===== config.mk =====
export PLATFORM = ihp-sg13g2
export DESIGN_NAME = interrupt_controller
export DESIGN_NICKNAME = d
export VERILOG_FILES = /design/src/rtl/cpu_pkg.sv /design/src/rtl/interrupt_controller_prio_enc.sv /design/src/rtl/interrupt_controller.sv
export SDC_FILE = /design/constraint.sdc
export NUM_CORES = 1
export LEC_CHECK = 0
export BUFFER_PORTS_ARGS = -buffer_cell sg13g2_buf_2
export CAP_MARGIN = 40
export CORE_UTILIZATION = 48
export DETAILED_ROUTE_END_ITERATION = 16
export GPL_TIMING_DRIVEN = 0
export PLACE_DENSITY = 0.78
export SYNTH_ARGS = -nofsm -noshare
export SYNTH_HDL_FRONTEND = slang
export SYNTH_SLANG_ARGS = --single-unit

===== constraint.sdc =====
create_clock -name clk -period 1.37 [get_ports clk]
set_input_delay 0.0685 -clock clk [delete_from_list [all_inputs] [get_ports clk]]
set_output_delay 0.0685 -clock clk [all_outputs]
set_load 0.005 [all_outputs]

===== src/rtl/cpu_pkg.sv =====
// Shared CPU definitions: jump opcodes (shared with the watchdog and control
// unit), interrupt source indices and the interrupt controller state encoding.
package cpu_pkg;

  localparam logic [5:0] JR  = 6'b010010;
  localparam logic [5:0] JF  = 6'b010101;
  localparam logic [5:0] J   = 6'b111100;
  localparam logic [5:0] JTM = 6'b111101;
  localparam logic [5:0] JAL = 6'b111110;

  localparam int IRQ_WDOG = 0;
  localparam int IRQ_IO0  = 1;
  localparam int IRQ_IO1  = 2;
  localparam int IRQ_IO2  = 3;

  typedef enum logic [1:0] {
    ST_IDLE = 2'd0,
    ST_REQ  = 2'd1,
    ST_ISR  = 2'd2
  } irq_state_t;

  // True for any control-transfer opcode; a jump in flight is never preempted.
  function automatic logic is_jump(input logic [5:0] op);
    return (op == JR) || (op == JF) || (op == J) || (op == JTM) || (op == JAL);
  endfunction

endpackage


===== src/rtl/interrupt_controller_prio_enc.sv =====
// Lowest-set-bit priority encoder: bit 0 (watchdog) has the highest priority.
module prio_enc #(
  parameter int NUM_SRC = 4,
  parameter int IDX_W   = 2
) (
  input  logic [NUM_SRC-1:0] req,
  output logic [IDX_W-1:0]   idx,
  output logic               valid
);

  // Scan from the top down so the lowest set index is the last one written.
  always_comb begin
    idx   = '0;
    valid = 1'b0;
    for (int i = NUM_SRC - 1; i >= 0; i--) begin
      if (req[i]) begin
        idx   = IDX_W'(i);
        valid = 1'b1;
      end
    end
  end

endmodule


===== src/rtl/interrupt_controller.sv =====
// CPU interrupt controller: edge-latches request lines, waits for a safe
// preemption point (user mode, no jump executing), handshakes with the control
// unit, records return PC and cause, and holds until return-from-interrupt.
//
//   state   | meaning
//   IDLE    | no service in progress; accept lowest pending irq when safe
//   REQ     | int_req raised, waiting for control unit int_ack
//   ISR     | handler running, waiting for reti
module interrupt_controller
  import cpu_pkg::*;
#(
  parameter int NUM_SRC  = 4,
  parameter int PC_WIDTH = 32,
  parameter int CAUSE_W  = (NUM_SRC > 1) ? $clog2(NUM_SRC) : 1
) (
  input  logic                clk,
  input  logic                reset,
  input  logic                isUser,
  input  logic [5:0]          opcode,
  input  logic [PC_WIDTH-1:0] pc,
  input  logic [NUM_SRC-1:0]  irq_src,
  input  logic                int_ack,
  input  logic                reti,
  output logic                int_req,
  output logic [CAUSE_W-1:0]  int_cause,
  output logic [PC_WIDTH-1:0] epc,
  output logic                in_isr
);

  irq_state_t          state, state_nxt;
  logic [NUM_SRC-1:0]  irq_src_q;
  logic [NUM_SRC-1:0]  pending;
  logic [NUM_SRC-1:0]  rise;
  logic [NUM_SRC-1:0]  clr;
  logic [CAUSE_W-1:0]  sel_idx;
  logic                sel_valid;
  logic                safe;
  logic                accept;

  prio_enc #(
    .NUM_SRC(NUM_SRC),
    .IDX_W  (CAUSE_W)
  ) u_prio_enc (
    .req  (pending),
    .idx  (sel_idx),
    .valid(sel_valid)
  );

  assign rise   = irq_src & ~irq_src_q;
  assign safe   = isUser & ~is_jump(opcode);
  assign accept = (state == ST_IDLE) & sel_valid & safe;
  assign clr    = accept ? (NUM_SRC'(1) << sel_idx) : '0;

  // State register.
  always_ff @(posedge clk or negedge reset) begin
    if (!reset) state <= ST_IDLE;
    else        state <= state_nxt;
  end

  // Edge detect and pending latch; a fresh edge wins over the acceptance clear.
  always_ff @(posedge clk or negedge reset) begin
    if (!reset) begin
      irq_src_q <= '0;
      pending   <= '0;
    end else begin
      irq_src_q <= irq_src;
      pending   <= (pending & ~clr) | rise;
    end
  end

  // Capture return address and cause at acceptance; held until the next one.
  always_ff @(posedge clk or negedge reset) begin
    if (!reset) begin
      epc       <= '0;
      int_cause <= '0;
    end else if (accept) begin
      epc       <= pc;
      int_cause <= sel_idx;
    end
  end

  // Next-state logic; stray int_ack outside REQ and reti outside ISR are ignored.
  always_comb begin
    state_nxt = state;
    case (state)
      ST_IDLE: if (accept)  state_nxt = ST_REQ;
      ST_REQ:  if (int_ack) state_nxt = ST_ISR;
      ST_ISR:  if (reti)    state_nxt = ST_IDLE;
      default:              state_nxt = ST_IDLE;
    endcase
  end

  assign int_req = (state == ST_REQ);
  assign in_isr  = (state == ST_ISR);

endmodule


===== ihp-sg13g2_excerpts/config.mk =====
# Some lines of ihp-sg13g2/config.mk
# The design's config.mk overrides what is set with ?=.
export DONT_USE_CELLS += \
sg13g2_lgcp_1 \
sg13g2_sighold \
sg13g2_slgcp_1 \
sg13g2_dfrbp_2
export MIN_ROUTING_LAYER    ?= Metal2
export MAX_ROUTING_LAYER    ?= Metal5

===== ihp-sg13g2_excerpts/tech.lef =====
# Some lines of ihp-sg13g2/lef/sg13g2_tech.lef
LAYER Metal1
  TYPE ROUTING ;
  DIRECTION HORIZONTAL ;
  PITCH 0.42 ;
  WIDTH 0.16 ;
END Metal1
LAYER Metal2
  TYPE ROUTING ;
  DIRECTION VERTICAL ;
  PITCH 0.48 ;
  WIDTH 0.20 ;
END Metal2
LAYER Metal3
  TYPE ROUTING ;
  DIRECTION HORIZONTAL ;
  PITCH 0.42 ;
  WIDTH 0.20 ;
END Metal3
LAYER Metal4
  TYPE ROUTING ;
  DIRECTION VERTICAL ;
  PITCH 0.48 ;
  WIDTH 0.20 ;
END Metal4
LAYER Metal5
  TYPE ROUTING ;
  DIRECTION HORIZONTAL ;
  PITCH 0.42 ;
  WIDTH 0.20 ;
END Metal5
# Some lines of ihp-sg13g2/lef/sg13g2_stdcell.lef
SITE CoreSite
  CLASS CORE ;
  SIZE 0.48 BY 3.78 ;
END CoreSite

===== ihp-sg13g2_excerpts/setRC.tcl =====
# Some lines of ihp-sg13g2/setRC.tcl
# kohm/um and pF/um, for estimates until the routed wires are extracted.
set_layer_rc -layer Metal2 -resistance 2.53519E-03 -capacitance 1.69121E-04
set_layer_rc -layer Metal3 -resistance 1.54329E-03 -capacitance 1.82832E-04
set_layer_rc -layer Metal4 -resistance 6.31424E-04 -capacitance 1.66454E-04
set_layer_rc -layer Metal5 -resistance 6.84051E-04 -capacitance 8.57431E-05
set_wire_rc -signal -resistance 2.07259E-03 -capacitance 1.73072E-04
set_wire_rc -clock -resistance 2.48603E-03 -capacitance 1.44812E-04

===== ihp-sg13g2_excerpts/cells.lib =====
/* Excerpt of the cell library that the flow read, with its values unchanged. Cells: for some kinds
   of gate, the type with the most total area after synthesis of run 1. It also covers part of the
   worst setup path after layout of run 1. Delay tables are given for some arcs of that path, cut to
   the rows and columns near its slews and loads. Where several tables fit an arc's edges, the
   slowest sets its delay; tables that set no delay on this path are left out. Other cells,
   attributes and tables are omitted. */
/* ihp-sg13g2/lib/sg13g2_stdcell_typ_1p20V_25C.lib */
library (sg13g2_stdcell_typ_1p20V_25C) {
  delay_model : table_lookup;
  capacitive_load_unit (1,pf);
  leakage_power_unit : "1pW";
  time_unit : "1ns";
  voltage_unit : "1V";
  input_threshold_pct_fall : 50;
  input_threshold_pct_rise : 50;
  nom_temperature : 25;
  nom_voltage : 1.2;
  output_threshold_pct_fall : 50;
  output_threshold_pct_rise : 50;
  slew_lower_threshold_pct_fall : 20;
  slew_lower_threshold_pct_rise : 20;
  slew_upper_threshold_pct_fall : 80;
  slew_upper_threshold_pct_rise : 80;
  operating_conditions (sg13g2_stdcell_typ_1p20V_25C) {
    process : 1;
    temperature : 25;
    voltage : 1.2;
  }
  lu_table_template (TIMING_DELAY_7x7ds1) {
    variable_1 : input_net_transition;
    variable_2 : total_output_net_capacitance;
  }
  cell (sg13g2_buf_16) {
    area : 45.36;
    cell_leakage_power : 1385.39;
    pin (X) {
      direction : "output";
      function : "A";
      max_capacitance : 4.8;
    }
    pin (A) {
      direction : "input";
      capacitance : 0.0170499;
    }
  }
  cell (sg13g2_buf_4) {
    area : 14.5152;
    pin (X) {
      direction : "output";
      function : "A";
      max_capacitance : 1.2;
      timing () {
        related_pin : "A";
        timing_sense : positive_unate;
        timing_type : combinational;
        cell_rise (TIMING_DELAY_7x7ds1) {
          index_1 ("0.0186, 0.0966");
          index_2 ("0.001, 0.0936");
          values ( \
            "0.0708627, 0.146472", \
            "0.112562, 0.189354" \
          );
        }
      }
    }
    pin (A) {
      direction : "input";
      capacitance : 0.00370215;
    }
  }
  cell (sg13g2_dfrbpq_1) {
    area : 48.9888;
    cell_leakage_power : 510.516;
    pin (Q) {
      direction : "output";
      function : "IQ";
      max_capacitance : 0.3;
      timing () {
        related_pin : "CLK";
        timing_sense : non_unate;
        timing_type : rising_edge;
        cell_fall (TIMING_DELAY_7x7ds1) {
          index_1 ("0.0186, 0.0966, 0.174");
          index_2 ("0.001, 0.0234");
          values ( \
            "0.154285, 0.209118", \
            "0.191894, 0.246853", \
            "0.217177, 0.272107" \
          );
        }
      }
    }
    pin (CLK) {
      direction : "input";
      capacitance : 0.00276968;
    }
    pin (D) {
      direction : "input";
      capacitance : 0.00141962;
    }
    pin (RESET_B) {
      direction : "input";
      capacitance : 0.00508666;
    }
    ff (IQ,IQN) {
      clear : "RESET_B'";
      clocked_on : "CLK";
      next_state : "D";
    }
  }
  cell (sg13g2_mux2_1) {
    area : 18.144;
    cell_leakage_power : 246.339;
    pin (X) {
      direction : "output";
      function : "(!S*A0)+(S*A1)";
      max_capacitance : 0.3;
      timing () {
        related_pin : "S";
        timing_sense : negative_unate;
        timing_type : combinational;
        when : "(A0 * !A1)";
        cell_fall (TIMING_DELAY_7x7ds1) {
          index_1 ("0.0186, 0.0966");
          index_2 ("0.001, 0.0234");
          values ( \
            "0.138607, 0.204684", \
            "0.171992, 0.237997" \
          );
        }
      }
    }
    pin (A0) {
      direction : "input";
      capacitance : 0.00278055;
    }
    pin (A1) {
      direction : "input";
      capacitance : 0.00288461;
    }
    pin (S) {
      direction : "input";
      capacitance : 0.00505031;
    }
  }
  cell (sg13g2_nand2_1) {
    area : 7.2576;
    pin (Y) {
      direction : "output";
      function : "!(A*B)";
      max_capacitance : 0.3;
      timing () {
        related_pin : "B";
        timing_sense : negative_unate;
        timing_type : combinational;
        cell_fall (TIMING_DELAY_7x7ds1) {
          index_1 ("0.0186, 0.0966, 0.174");
          index_2 ("0.001, 0.0234");
          values ( \
            "0.0350609, 0.128175", \
            "0.0596944, 0.16506", \
            "0.0739712, 0.196359" \
          );
        }
      }
    }
    pin (A) {
      direction : "input";
      capacitance : 0.00288593;
    }
    pin (B) {
      direction : "input";
      capacitance : 0.00297812;
    }
  }
  cell (sg13g2_nor2_1) {
    area : 7.2576;
    pin (Y) {
      direction : "output";
      function : "!(A+B)";
      max_capacitance : 0.3;
      timing () {
        related_pin : "B";
        timing_sense : negative_unate;
        timing_type : combinational;
        cell_rise (TIMING_DELAY_7x7ds1) {
          index_1 ("0.0186, 0.0966, 0.174");
          index_2 ("0.001, 0.0234");
          values ( \
            "0.0354437, 0.167884", \
            "0.0583183, 0.203188", \
            "0.0706742, 0.236449" \
          );
        }
      }
    }
    pin (A) {
      direction : "input";
      capacitance : 0.00304068;
    }
    pin (B) {
      direction : "input";
      capacitance : 0.00291906;
    }
  }
  cell (sg13g2_or4_1) {
    area : 14.5152;
    pin (X) {
      direction : "output";
      function : "(A+B+C+D)";
      max_capacitance : 0.3;
      timing () {
        related_pin : "C";
        timing_sense : positive_unate;
        timing_type : combinational;
        cell_rise (TIMING_DELAY_7x7ds1) {
          index_1 ("0.0186, 0.0966, 0.174");
          index_2 ("0.001, 0.0234, 0.039");
          values ( \
            "0.0632132, 0.130249, 0.173918", \
            "0.102769, 0.170499, 0.214187", \
            "0.128953, 0.197958, 0.241579" \
          );
        }
      }
    }
    pin (A) {
      direction : "input";
      capacitance : 0.00258785;
    }
    pin (B) {
      direction : "input";
      capacitance : 0.00249715;
    }
    pin (C) {
      direction : "input";
      capacitance : 0.00246439;
    }
    pin (D) {
      direction : "input";
      capacitance : 0.00238229;
    }
  }
}

[The excerpt's cells in the synthesized netlist of run 1]
Cells by type
  dfrbpq_1: number 44, area 2155.5 sq um
  mux2_1: number 28, area 508.0 sq um
  buf_16: number 3, area 136.1 sq um
  nor2_1: number 5, area 36.3 sq um
  nand2_1: number 3, area 21.8 sq um
  or4_1: number 1, area 14.5 sq um
  types not in the excerpt (16): number 37, area 413.6 sq um
  all cells: number 121, area 3285.8 sq um

[Slew, load and delay along the final worst setup path of run 1]
Loads are pin plus wire capacitance. Wire resistance can move a delay away from a plain table lookup.
Start of the path
  path type: reg2reg
  launch clock arrival: 0.2163 ns
Arcs
  dfrbpq_1: timing arc CLK -> Q, transitions rise -> fall, input wire delay 0.0000 ns, input transition 0.0409 ns, load 0.0190 pF, arc delay 0.2091 ns
  nor2_2: timing arc A -> Y, transitions fall -> rise, input wire delay 0.0001 ns, input transition 0.0661 ns, load 0.0170 pF, arc delay 0.1045 ns
  nand2_1: timing arc B -> Y, transitions rise -> fall, input wire delay 0.0002 ns, input transition 0.0910 ns, load 0.0074 pF, arc delay 0.0879 ns
  nor2_1: timing arc B -> Y, transitions fall -> rise, input wire delay 0.0000 ns, input transition 0.0608 ns, load 0.0048 pF, arc delay 0.0713 ns
  or4_1: timing arc C -> X, transitions rise -> rise, input wire delay 0.0000 ns, input transition 0.0633 ns, load 0.0135 pF, arc delay 0.1235 ns
  buf_8: timing arc A -> X, transitions rise -> rise, input wire delay 0.0002 ns, input transition 0.0662 ns, load 0.0242 pF, arc delay 0.0880 ns
  buf_8: timing arc A -> X, transitions rise -> rise, input wire delay 0.0004 ns, input transition 0.0271 ns, load 0.0868 pF, arc delay 0.0931 ns
  buf_16: timing arc A -> X, transitions rise -> rise, input wire delay 0.0009 ns, input transition 0.0547 ns, load 0.0190 pF, arc delay 0.0770 ns
  buf_4: timing arc A -> X, transitions rise -> rise, input wire delay 0.0002 ns, input transition 0.0204 ns, load 0.0537 pF, arc delay 0.1147 ns
  mux2_1: timing arc S -> X, transitions rise -> fall, input wire delay 0.0003 ns, input transition 0.0679 ns, load 0.0054 pF, arc delay 0.1726 ns
At the end point
  arrival: 1.3605 ns
  data required time: 1.4742 ns
  setup slack: 0.1137 ns

==> summary.txt, run 1 <==
Synth
  • Sequential share of the synthesized area: 65.6%
  • Synth Instances: 121
  • Area leader, netlist: dfrbpq_1
  • Dominant cell by count in the synthesized netlist: dfrbpq_1
  • Yosys cell types: 22
  • Syn_nets: 168
  • Post-Syn Area: 3290 um^2
  • Post-synth top area share: 65.6%
  • Synth warn: 1
  • Most frequent cells after synthesis: 44 x dfrbpq_1, 28 x mux2_1, 8 x inv_1
  • Ranking of synthesized cells by area: dfrbpq_1 66%, mux2_1 15%, buf_16 4.1%
  • Ys flop type: dfrbpq_1
  • Yosys reg bits: 44
  • Syn avg cell area: 27.2 um^2

Die
  • Die area: 13,900 um^2
  • Starting Density: 50.4%
  • Core ar.: 6520 um^2
  • FP Rows: 21
  • IO Pins: 83
  • Die Height: 118 um
  • Die width: 118 um
  • Tap Cells: 0

Placed design
  • Port buffer count: 82
  • DP Area: 4110 um^2
  • GPL Wtd Cong: 0.512
  • HPWL after DPL: 5240 um
  • Placed Cells: 214

Layout
  • Final Cell Area: 4390 um^2
  • Final nets: 277
  • Area growth from synthesis to layout: 33.5%
  • Layout filler cell count: 302
  • Post-route insts no fill: 232
  • Ant diodes: 0
  • Share of cells above drive strength 1: 47.4%
  • Multi-input logic area: 931 um^2
  • Sequential Area: 2160 um^2

Timing
  • Pins over their fanout limit: 0
  • Clock skew: 0.00416 ns
  • Max-slew violations: 0
  • Max Clock Freq: 796 MHz
  • Final hold vios: 0
  • Slew headroom: 90.4%
  • Final Cycle Share: 91.7%
  • Worst Max-Slew Pin Slew: 0.240 ns
  • Minimum clock period: 1.26 ns
  • Final setup viols: 0
  • RSZ-0062 raised after global routing: false

Clock network
  • CTS Buf Count: 9
  • Clock H-tree levels: 3
  • Clk sink count: 44
  • Root buf cell: buf_4
  • Clk Latency, worst-skew pair: 0.22 ns
  • Clock-pin slew on the worst setup and hold paths: 0.04 ns
  • CTS tree: built
  • Buffer levels on the longest clock path: 2

Route
  • Top layer in use: Metal4
  • WL Metal4: 39 um
  • DR DRC count: 0
  • Router iterations before antenna repair: 4
  • ANT nets after route: 0
  • Routed wire length: 6370 um
  • First DRT Iteration DRCs: 52
  • Post-DR vias/cell: 5.39
  • Routed Metal3 length: 2950 um
  • Wirelength per Cell: 27.5 um
  • Wire length on Metal2: 3380 um
  • Vias: 1,251

Critical path
  • WP depth: 9
  • Worst setup path end: epc[26]
  • Most used cell, CP: buf_8
  • RR Startpoint: pending[1]
  • CP Buf/Inv Count: 4
  • Family with the most delay on the worst path: simple AND/OR/NAND/NOR gates
  • CP max stage cell: dfrbpq_1
  • Startpoint Class: flop
  • Worst endpoint required time: 1.47 ns
  • CP Class: reg -> reg
  • Worst path cell trace: nor2_2 > nand2_1 > nor2_1 > or4_1 > buf_8 > buf_8 > buf_16 > buf_4 > mux2_1
  • Worst R2R Setup Slack: 0.11 ns
  • Max incr delay on CP: 0.21 ns
  • Arr. time, crit path: 1.36 ns
  • FF-to-FF End: epc[26]
  • Critical path peak fanout: 8
  • Crit. End Element: flop
  • Worst r2r path cells: 9
  • Launch point of the critical path: pending[1]

Run status
  • Outcome: finished, final reports clean

Pwr
  • Power per cell area: 1020 nW/um^2
  • Leak Pwr: 169 nW
  • Peak supply drop: 5170 uV

Global route
  • Antenna violations before repair: 0
  • First-pass GRT wire length: 9660 um
  • Vias in the first global route: 1,357
  • GRT overflow: 0
  • Largest net degree at the start of global routing: 9
  • GRT Overall Usage: 6.46%

Min path
  • Worst hold path class: in -> reg

Run
  • Max-cap violation count: 0
[where the power goes]
group | internal [mW] | switching, mW
combinational | 0.880 | 0.433
clock | 0.250 | 0.277
sequential | 2.47 | 0.176
[kinds of logic after synthesis]
logic type             share of synthesized area, %
DFF                                            65.6
muxes                                          19.1
and+or+nand+nor                                5.69
AOI/OAI and AO/OA                              3.42
buffers and inverters                          6.18
[what timing repair did]
| action | in CTS | in global routing |
|---|---|---|
| pin swaps | 0 | 0 |
| hold endpoints to repair | 5 | 0 |
| resized for setup | 6 | 4 |
| hold buffers | 5 | 0 |
| setup buffers | 0 | 0 |
| setup endpoints to repair | 35 | 23 |
[per-layer routing]
metal   vias to the layer above  track usage, %
Metal2                      565            16.2
Metal5                        -               0
Metal1                      671               -
Metal3                       15            10.4
Metal4                        0               0
[worst min path at each step]
stage / start / to / slack, ns / cells after the start
after floorplan: irq_src[0] / irq_src_q[0] / 0.10 / 0
after global placement: irq_src[3] / irq_src_q[3] / 0.17 / 1
after detailed placement: irq_src[2] / irq_src_q[2] / 0.17 / 1
after CTS: reti / state[1] / 0.02 / 3
after global routing: reti / state[1] / 0.02 / 3
final: reti / state[1] / 0.03 / 3
[per-stage QoR]
step | hold slack, ns | power (mW) | util (%) | setup TNS, ns | setup WS, ns
2_1_floorplan | 0.101 | 3.34 | - | 0 | 0.413
3_3_place_gp | 0.167 | 3.89 | 61.8 | 0 | 0.306
3_5_place_dp | 0.167 | 3.96 | 63.1 | -8.19 | -0.346
4_1_cts | 0.0244 | 4.51 | 66.9 | 0 | 0.0136
5_1_grt | 0.0196 | 4.71 | 67.3 | 0 | 0.0226
6_report | 0.0278 | 4.49 | 67.3 | 0 | 0.114
[area by class of cell]
class / count / area share (%)
clock buffers: 9 / 2.98
flip-flops and latches: 44 / 49.2
plain buffers: 4 / 3.64
clock inverters: 4 / 0.496
inverters: 8 / 0.993
repair buffers: 98 / 21.5
multi-input cells: 65 / 21.2
[worst reg2reg max path, delay by kind of cell, from the launching register on]
| kind | cells | stage delay, ns |
|---|---|---|
| DFF | 1 | 0.21 |
| and+or+nand+nor | 4 | 0.38 |
| muxes | 1 | 0.17 |
| buffers and inverters | 4 | 0.37 |
[cells in the final DEF (no fill, tap or decap), types with 3 or more instances in the layout]
| cell | instances |
|---|---|
| nor2_1 | 4 |
| mux2_1 | 28 |
| o21ai_1 | 5 |
| dfrbpq_1 | 44 |
| inv_1 | 12 |
| nand2_1 | 3 |
| buf_2 | 82 |
| mux2_2 | 6 |
| dlygate4sd3_1 | 5 |
| buf_4 | 12 |
| buf_16 | 3 |
| buf_1 | 7 |
[registers in the layout, indices dropped and copies added, names as in the netlist]
signal     flops
epc           32
irq_src_q      4
pending        4
int_cause      2
state          2
(Power assumes the default switching activity.)
==> run 2: changes to the inputs <==
--- a/config.mk
+++ b/config.mk
@@ -7,10 +7,12 @@
 export LEC_CHECK = 0
 export BUFFER_PORTS_ARGS = -buffer_cell sg13g2_buf_2
 export CAP_MARGIN = 40
-export CORE_UTILIZATION = 48
+export CELL_PAD_IN_SITES_DETAIL_PLACEMENT = 0
+export CELL_PAD_IN_SITES_GLOBAL_PLACEMENT = 1
+export CORE_UTILIZATION = 39
 export DETAILED_ROUTE_END_ITERATION = 16
 export GPL_TIMING_DRIVEN = 0
-export PLACE_DENSITY = 0.78
+export PLACE_DENSITY = 0.77
 export SYNTH_ARGS = -nofsm -noshare
 export SYNTH_HDL_FRONTEND = slang
 export SYNTH_SLANG_ARGS = --single-unit
==> run 2 against run 1 <==
  * Worst setup slack improved by 0.016 ns
  * Critical path type unchanged
  * First-iteration DRC count increased by 9.6%
  * Critical endpoint is now epc[24]
  * Fmax increased by 1.3%
  * Utilization decreased by 12 points
  * Largest power group unchanged
  * Sequential power about the same
  * Critical path depth unchanged
  * Non-clock buffer count increased by 1
==> summary.txt, run 2 (same netlist as run 1, synthesis figures left out) <==
Layout
  • Most frequent cells in the layout: 82 x buf_2, 44 x dfrbpq_1, 28 x mux2_1
  • Most common cell after layout, fill and taps aside: buf_2
  • Post-route insts no fill: 233
  • Biggest regs: epc x32, irq_src_q x4, pending x4
  • Layout filler cell count: 434
  • Finished Core Util: 55.4%
  • Largest reg by FF count: epc
  • Share of cells above drive strength 1: 47.2%
  • Final nets: 278
  • Ant diodes: 0
  • Max FFs per register: 32
  • Final Cell Area: 4390 um^2
  • Area growth from synthesis to layout: 33.7%

Die
  • Starting Density: 41.4%
  • FP Rows: 23
  • Core ar.: 7930 um^2
  • IO Pins: 83
  • Die width: 127 um
  • Die area: 16,100 um^2
  • Tap Cells: 0
  • Die Height: 127 um

Timing
  • Final WS setup: 0.130 ns
  • Hold WS: 0.0218 ns
  • Clock skew: 0.00588 ns
  • Max Clock Freq: 806 MHz
  • Max-slew violations: 0
  • Setup TNS: 0 ns
  • Pins over their fanout limit: 0
  • Final hold vios: 0
  • Final Cycle Share: 90.5%
  • Final setup viols: 0
  • RSZ-0062 raised after global routing: false
  • Slew headroom: 90.7%
  • Minimum clock period: 1.24 ns
  • Worst Max-Slew Pin Slew: 0.234 ns

Global route
  • GRT Overall Usage: 6.04%
  • Largest net degree at the start of global routing: 9
  • GRT overflow: 0
  • First-pass GRT wire length: 10,100 um
  • Antenna violations before repair: 0
  • Vias in the first global route: 1,443

Clock network
  • CTS tree: built
  • Setup repair bufs after CTS: 0
  • Buffer levels on the longest clock path: 2
  • Clock-pin slew on the worst setup and hold paths: 0.05 ns
  • Clk Latency, worst-skew pair: 0.23 ns
  • CTS Buf Count: 9
  • Clk sink count: 44
  • Root buf cell: buf_4
  • Clock H-tree levels: 3

Critical path
  • Worst endpoint required time: 1.48 ns
  • CP max stage cell: dfrbpq_1
  • Most used cell, CP: buf_8
  • RR Startpoint: pending[1]
  • Max incr delay on CP: 0.21 ns
  • Worst R2R Setup Slack: 0.13 ns
  • Critical path peak fanout: 8
  • Worst r2r path cells: 9
  • Startpoint Class: flop
  • FF-to-FF End: epc[24]
  • Launch point of the critical path: pending[1]
  • Family with the most delay on the worst path: buffers and inverters
  • Worst path cell trace: nor2_2 > nand2_1 > nor2_1 > or4_1 > buf_8 > buf_8 > buf_16 > buf_4 > mux2_1
  • CP Buf/Inv Count: 4
  • Crit. End Element: flop
  • Arr. time, crit path: 1.35 ns
  • CP Class: reg -> reg

Min path
  • Hold Path End: state[1]
  • Worst hold stages: 3
  • Worst hold path class: in -> reg
  • Hold_sp: reti

Run
  • Max-cap violation count: 0

Route
  • Wire length on Metal2: 3980 um
  • Routed wire length: 6750 um
  • Post-DR vias/cell: 5.48
  • Router iterations before antenna repair: 4
  • Routed Metal3 length: 2730 um
  • ANT nets after route: 0
  • Wirelength per Cell: 29.0 um
  • First DRT Iteration DRCs: 57
  • DR DRC count: 0
  • WL Metal4: 43 um
  • Vias: 1,276

Placed design
  • Placed Cells: 215
  • Port buffer count: 82
  • Pre-CTS setup slack: -0.410 ns
  • HPWL after DPL: 5460 um
  • GPL Wtd Cong: 0.514
  • DP Area: 4120 um^2

Pwr
  • Power per cell area: 1020 nW/um^2
  • Tot Pwr: 4.49 mW
  • Peak supply drop: 5320 uV
  • Leak Pwr: 254 nW

Run status
  • Outcome: finished, final reports clean
-- run 2: how the worst max path moves through the flow --
stage / to / depth (start not counted)
6_report: epc[24] / 9
5_1_grt: epc[22] / 9
4_1_cts: epc[24] / 9
3_5_place_dp: epc[24] / 9
3_3_place_gp: epc[27] / 7
2_1_floorplan: int_cause[1] / 7
-- run 2: layout make-up --
class	count	area [um^2]	area share (%)
Sequential cell	44	2160	49.1
Timing Repair Buffer	99	951	21.6
Multi-Input combinational cell	65	931	21.2
Buffer	4	160	3.63
Clock buffer	9	131	2.97
Inverter	8	43.5	0.991
Clock inverter	4	21.8	0.496
-- run 2: worst register-to-register path: cells and delay by family (launching register included) --
kind / cells / stage delay (ns)
DFF: 1 / 0.21
muxes: 1 / 0.17
buffers and inverters: 4 / 0.38
and+or+nand+nor: 4 / 0.36
-- run 2: layer usage --
layer	vias up	track usage, %	part of all wire (%)
Metal2	590	16.6	59
Metal1	675	-	-
Metal5	-	0	0
Metal4	0	0	0.64
Metal3	11	8.53	40
-- run 2: power breakdown --
| group | internal [mW] | switching [mW] |
|---|---|---|
| registers | 2.47 | 0.179 |
| clock network | 0.250 | 0.278 |
| logic | 0.881 | 0.438 |
-- run 2: repair_timing --
action	in CTS	in global routing
setup endpoints to repair	35	23
endpoints found under the hold margin	5	0
gates resized for setup	9	1
hold buffers	5	0
pin swaps	0	0
==> run 3: changes to the inputs <==
--- a/config.mk
+++ b/config.mk
@@ -12,6 +12,7 @@
 export CORE_UTILIZATION = 39
 export DETAILED_ROUTE_END_ITERATION = 16
 export GPL_TIMING_DRIVEN = 0
+export MAX_ROUTING_LAYER = Metal4
 export PLACE_DENSITY = 0.77
 export SYNTH_ARGS = -nofsm -noshare
 export SYNTH_HDL_FRONTEND = slang
==> run 3 against run 2 <==
  * Hold slack got worse by 0.00087 ns
  * Cell area up 0.37%
  * Final cell count rose by 0.43%
  * Die area is the same
  * Non-clock buffer count up 1
  * Wire length is 0.41% higher
  * Sequential cell count stayed put
  * Clock skew rose by 0.00072 ns
  * Critical path depth unchanged
==> summary.txt, run 3 (same netlist as run 1, synthesis figures left out) <==
Run status
  • Outcome: finished, final reports clean

Clock network
  • CTS tree: built
  • CTS Buf Count: 9
  • Root buf cell: buf_4
  • Clk sink count: 44
  • Clk Latency, worst-skew pair: 0.23 ns
  • Clock H-tree levels: 3
  • Buffer levels on the longest clock path: 2
  • Clock-pin slew on the worst setup and hold paths: 0.05 ns

Timing
  • Final hold vios: 0
  • Max Clock Freq: 811 MHz
  • Worst Max-Slew Pin Slew: 0.234 ns
  • Max-slew violations: 0
  • Minimum clock period: 1.23 ns
  • Hold WS: 0.0209 ns
  • RSZ-0062 raised after global routing: false
  • Final Cycle Share: 90.0%
  • Clock skew: 0.00660 ns
  • Final setup viols: 0
  • Slew headroom: 90.7%
  • Final WS setup: 0.137 ns
  • Pins over their fanout limit: 0

Layout
  • Final Cell Area: 4410 um^2
  • Most common cell after layout, fill and taps aside: buf_2
  • Largest reg by FF count: epc
  • Final nets: 279
  • Post-route insts no fill: 234
  • Max FFs per register: 32
  • Biggest regs: epc x32, irq_src_q x4, pending x4
  • Share of cells above drive strength 1: 47.0%
  • Most frequent cells in the layout: 82 x buf_2, 44 x dfrbpq_1, 28 x mux2_1
  • Area growth from synthesis to layout: 34.2%
  • Ant diodes: 0

Route
  • ANT nets after route: 0
  • Vias: 1,265
  • DR DRC count: 0
  • Wire length on Metal2: 4000 um
  • Router iterations before antenna repair: 4
  • First DRT Iteration DRCs: 68
  • Wirelength per Cell: 29.0 um
  • WL Metal4: 33 um
  • Post-DR vias/cell: 5.41
  • Routed wire length: 6780 um
  • Routed Metal3 length: 2750 um

Placed design
  • DP Area: 4120 um^2
  • Placed Cells: 215
  • GPL Wtd Cong: 0.644
  • Pre-CTS setup slack: -0.410 ns
  • Port buffer count: 82
  • HPWL after DPL: 5460 um

Pwr
  • Leak Pwr: 253 nW
  • Combinational share of power: 29.3%
  • Power per cell area: 1020 nW/um^2
  • Share of power burned in registers: 58.9%
  • Clock power frac: 11.8%
  • Peak supply drop: 5350 uV
  • Switch share: 19.9%
  • Tot Pwr: 4.50 mW
  • Cell Int Power: 3.60 mW
  • Psw: 0.895 mW

Min path
  • Worst hold stages: 3
  • Worst hold path class: in -> reg
  • Hold_sp: reti
  • Hold Path End: state[1]

Die
  • Die area: 16,100 um^2
  • Tap Cells: 0
  • Die Height: 127 um
  • Die width: 127 um
  • Starting Density: 41.4%
  • Core ar.: 7930 um^2
  • IO Pins: 83
  • FP Rows: 23

Critical path
  • Worst R2R Setup Slack: 0.14 ns
  • Startpoint Class: flop
  • Worst r2r path cells: 9
  • Worst endpoint required time: 1.48 ns
  • FF-to-FF End: epc[24]
  • Crit. End Element: flop
  • CP Class: reg -> reg
  • Arr. time, crit path: 1.34 ns
  • RR Startpoint: pending[1]
  • Critical path peak fanout: 8

Run
  • Max-cap violation count: 0

Global route
  • Largest net degree at the start of global routing: 9
  • GRT overflow: 0
  • GRT Overall Usage: 8.42%
  • First-pass GRT wire length: 10,200 um
  • Antenna violations before repair: 0
  • Vias in the first global route: 1,446
==> run 3: cell types whose count changed in the layout (fill, tap and decap cells not counted) <==
cell,before,now
dlygate4sd3_1,5,6
==> run 3: how the worst max path moves through the flow <==
| stage | depth (start not counted) | startpoint | end |
|---|---|---|---|
| after floorplan | 7 | pending[1] | int_cause[1] |
| after global placement | 7 | pending[1] | epc[27] |
| after detailed placement | 9 | pending[0] | epc[24] |
| after CTS | 9 | pending[1] | epc[24] |
| after global routing | 9 | pending[0] | epc[22] |
| final | 9 | pending[1] | epc[24] |
==> run 3: power by group through the flow <==
stage               clock network, mW  registers (mW)  logic (mW)
floorplan                           0            2.65       0.693
global placement                    0            2.65        1.24
detailed placement                  0            2.67        1.30
CTS                             0.539            2.66        1.34
global route                    0.598            2.69        1.43
finish                          0.532            2.65        1.32
==> run 3: cell type report <==
| class | instances | area, um^2 |
|---|---|---|
| timing repair buffer | 100 | 967 |
| fill | 433 | 3520 |
| clock inverter | 4 | 21.8 |
| buffer | 4 | 160 |
| multi-input combinational | 65 | 931 |
| sequential | 44 | 2160 |
| clock buffer | 9 | 131 |
| inverter | 8 | 43.5 |
==> run 3: routing by layer <==
layer / vias up / share of wire, % / global-route usage [%]
Metal5: - / 0 / -
Metal3: 8 / 41 / 8.42
Metal2: 580 / 59 / 16.9
Metal4: 0 / 0.49 / 0
Metal1: 677 / - / -
==> run 3: repair_timing <==
action,in CTS,in global routing
hold buffers,5,1
hold endpoints to repair,5,1
resized for setup,9,1
setup buffers,0,0
gates cloned,0,0
setup endpoints to repair,35,23
==> run 3: stage by stage <==
stage          util (%)  TNS, ns
2_1_floorplan         -        0
5_1_grt            55.6        0
6_report           55.6        0
3_5_place_dp       51.9   -10.30
4_1_cts            55.3        0
3_3_place_gp       50.8        0
==> run 3: critical path: stages (launching register included) <==
cell and delay (ns):
dfrbpq_1 0.21, nor2_2 0.10, nand2_1 0.09, nor2_1 0.06, or4_1 0.12, buf_8 0.09, buf_8 0.09, buf_16 0.08
buf_4 0.12, mux2_1 0.17
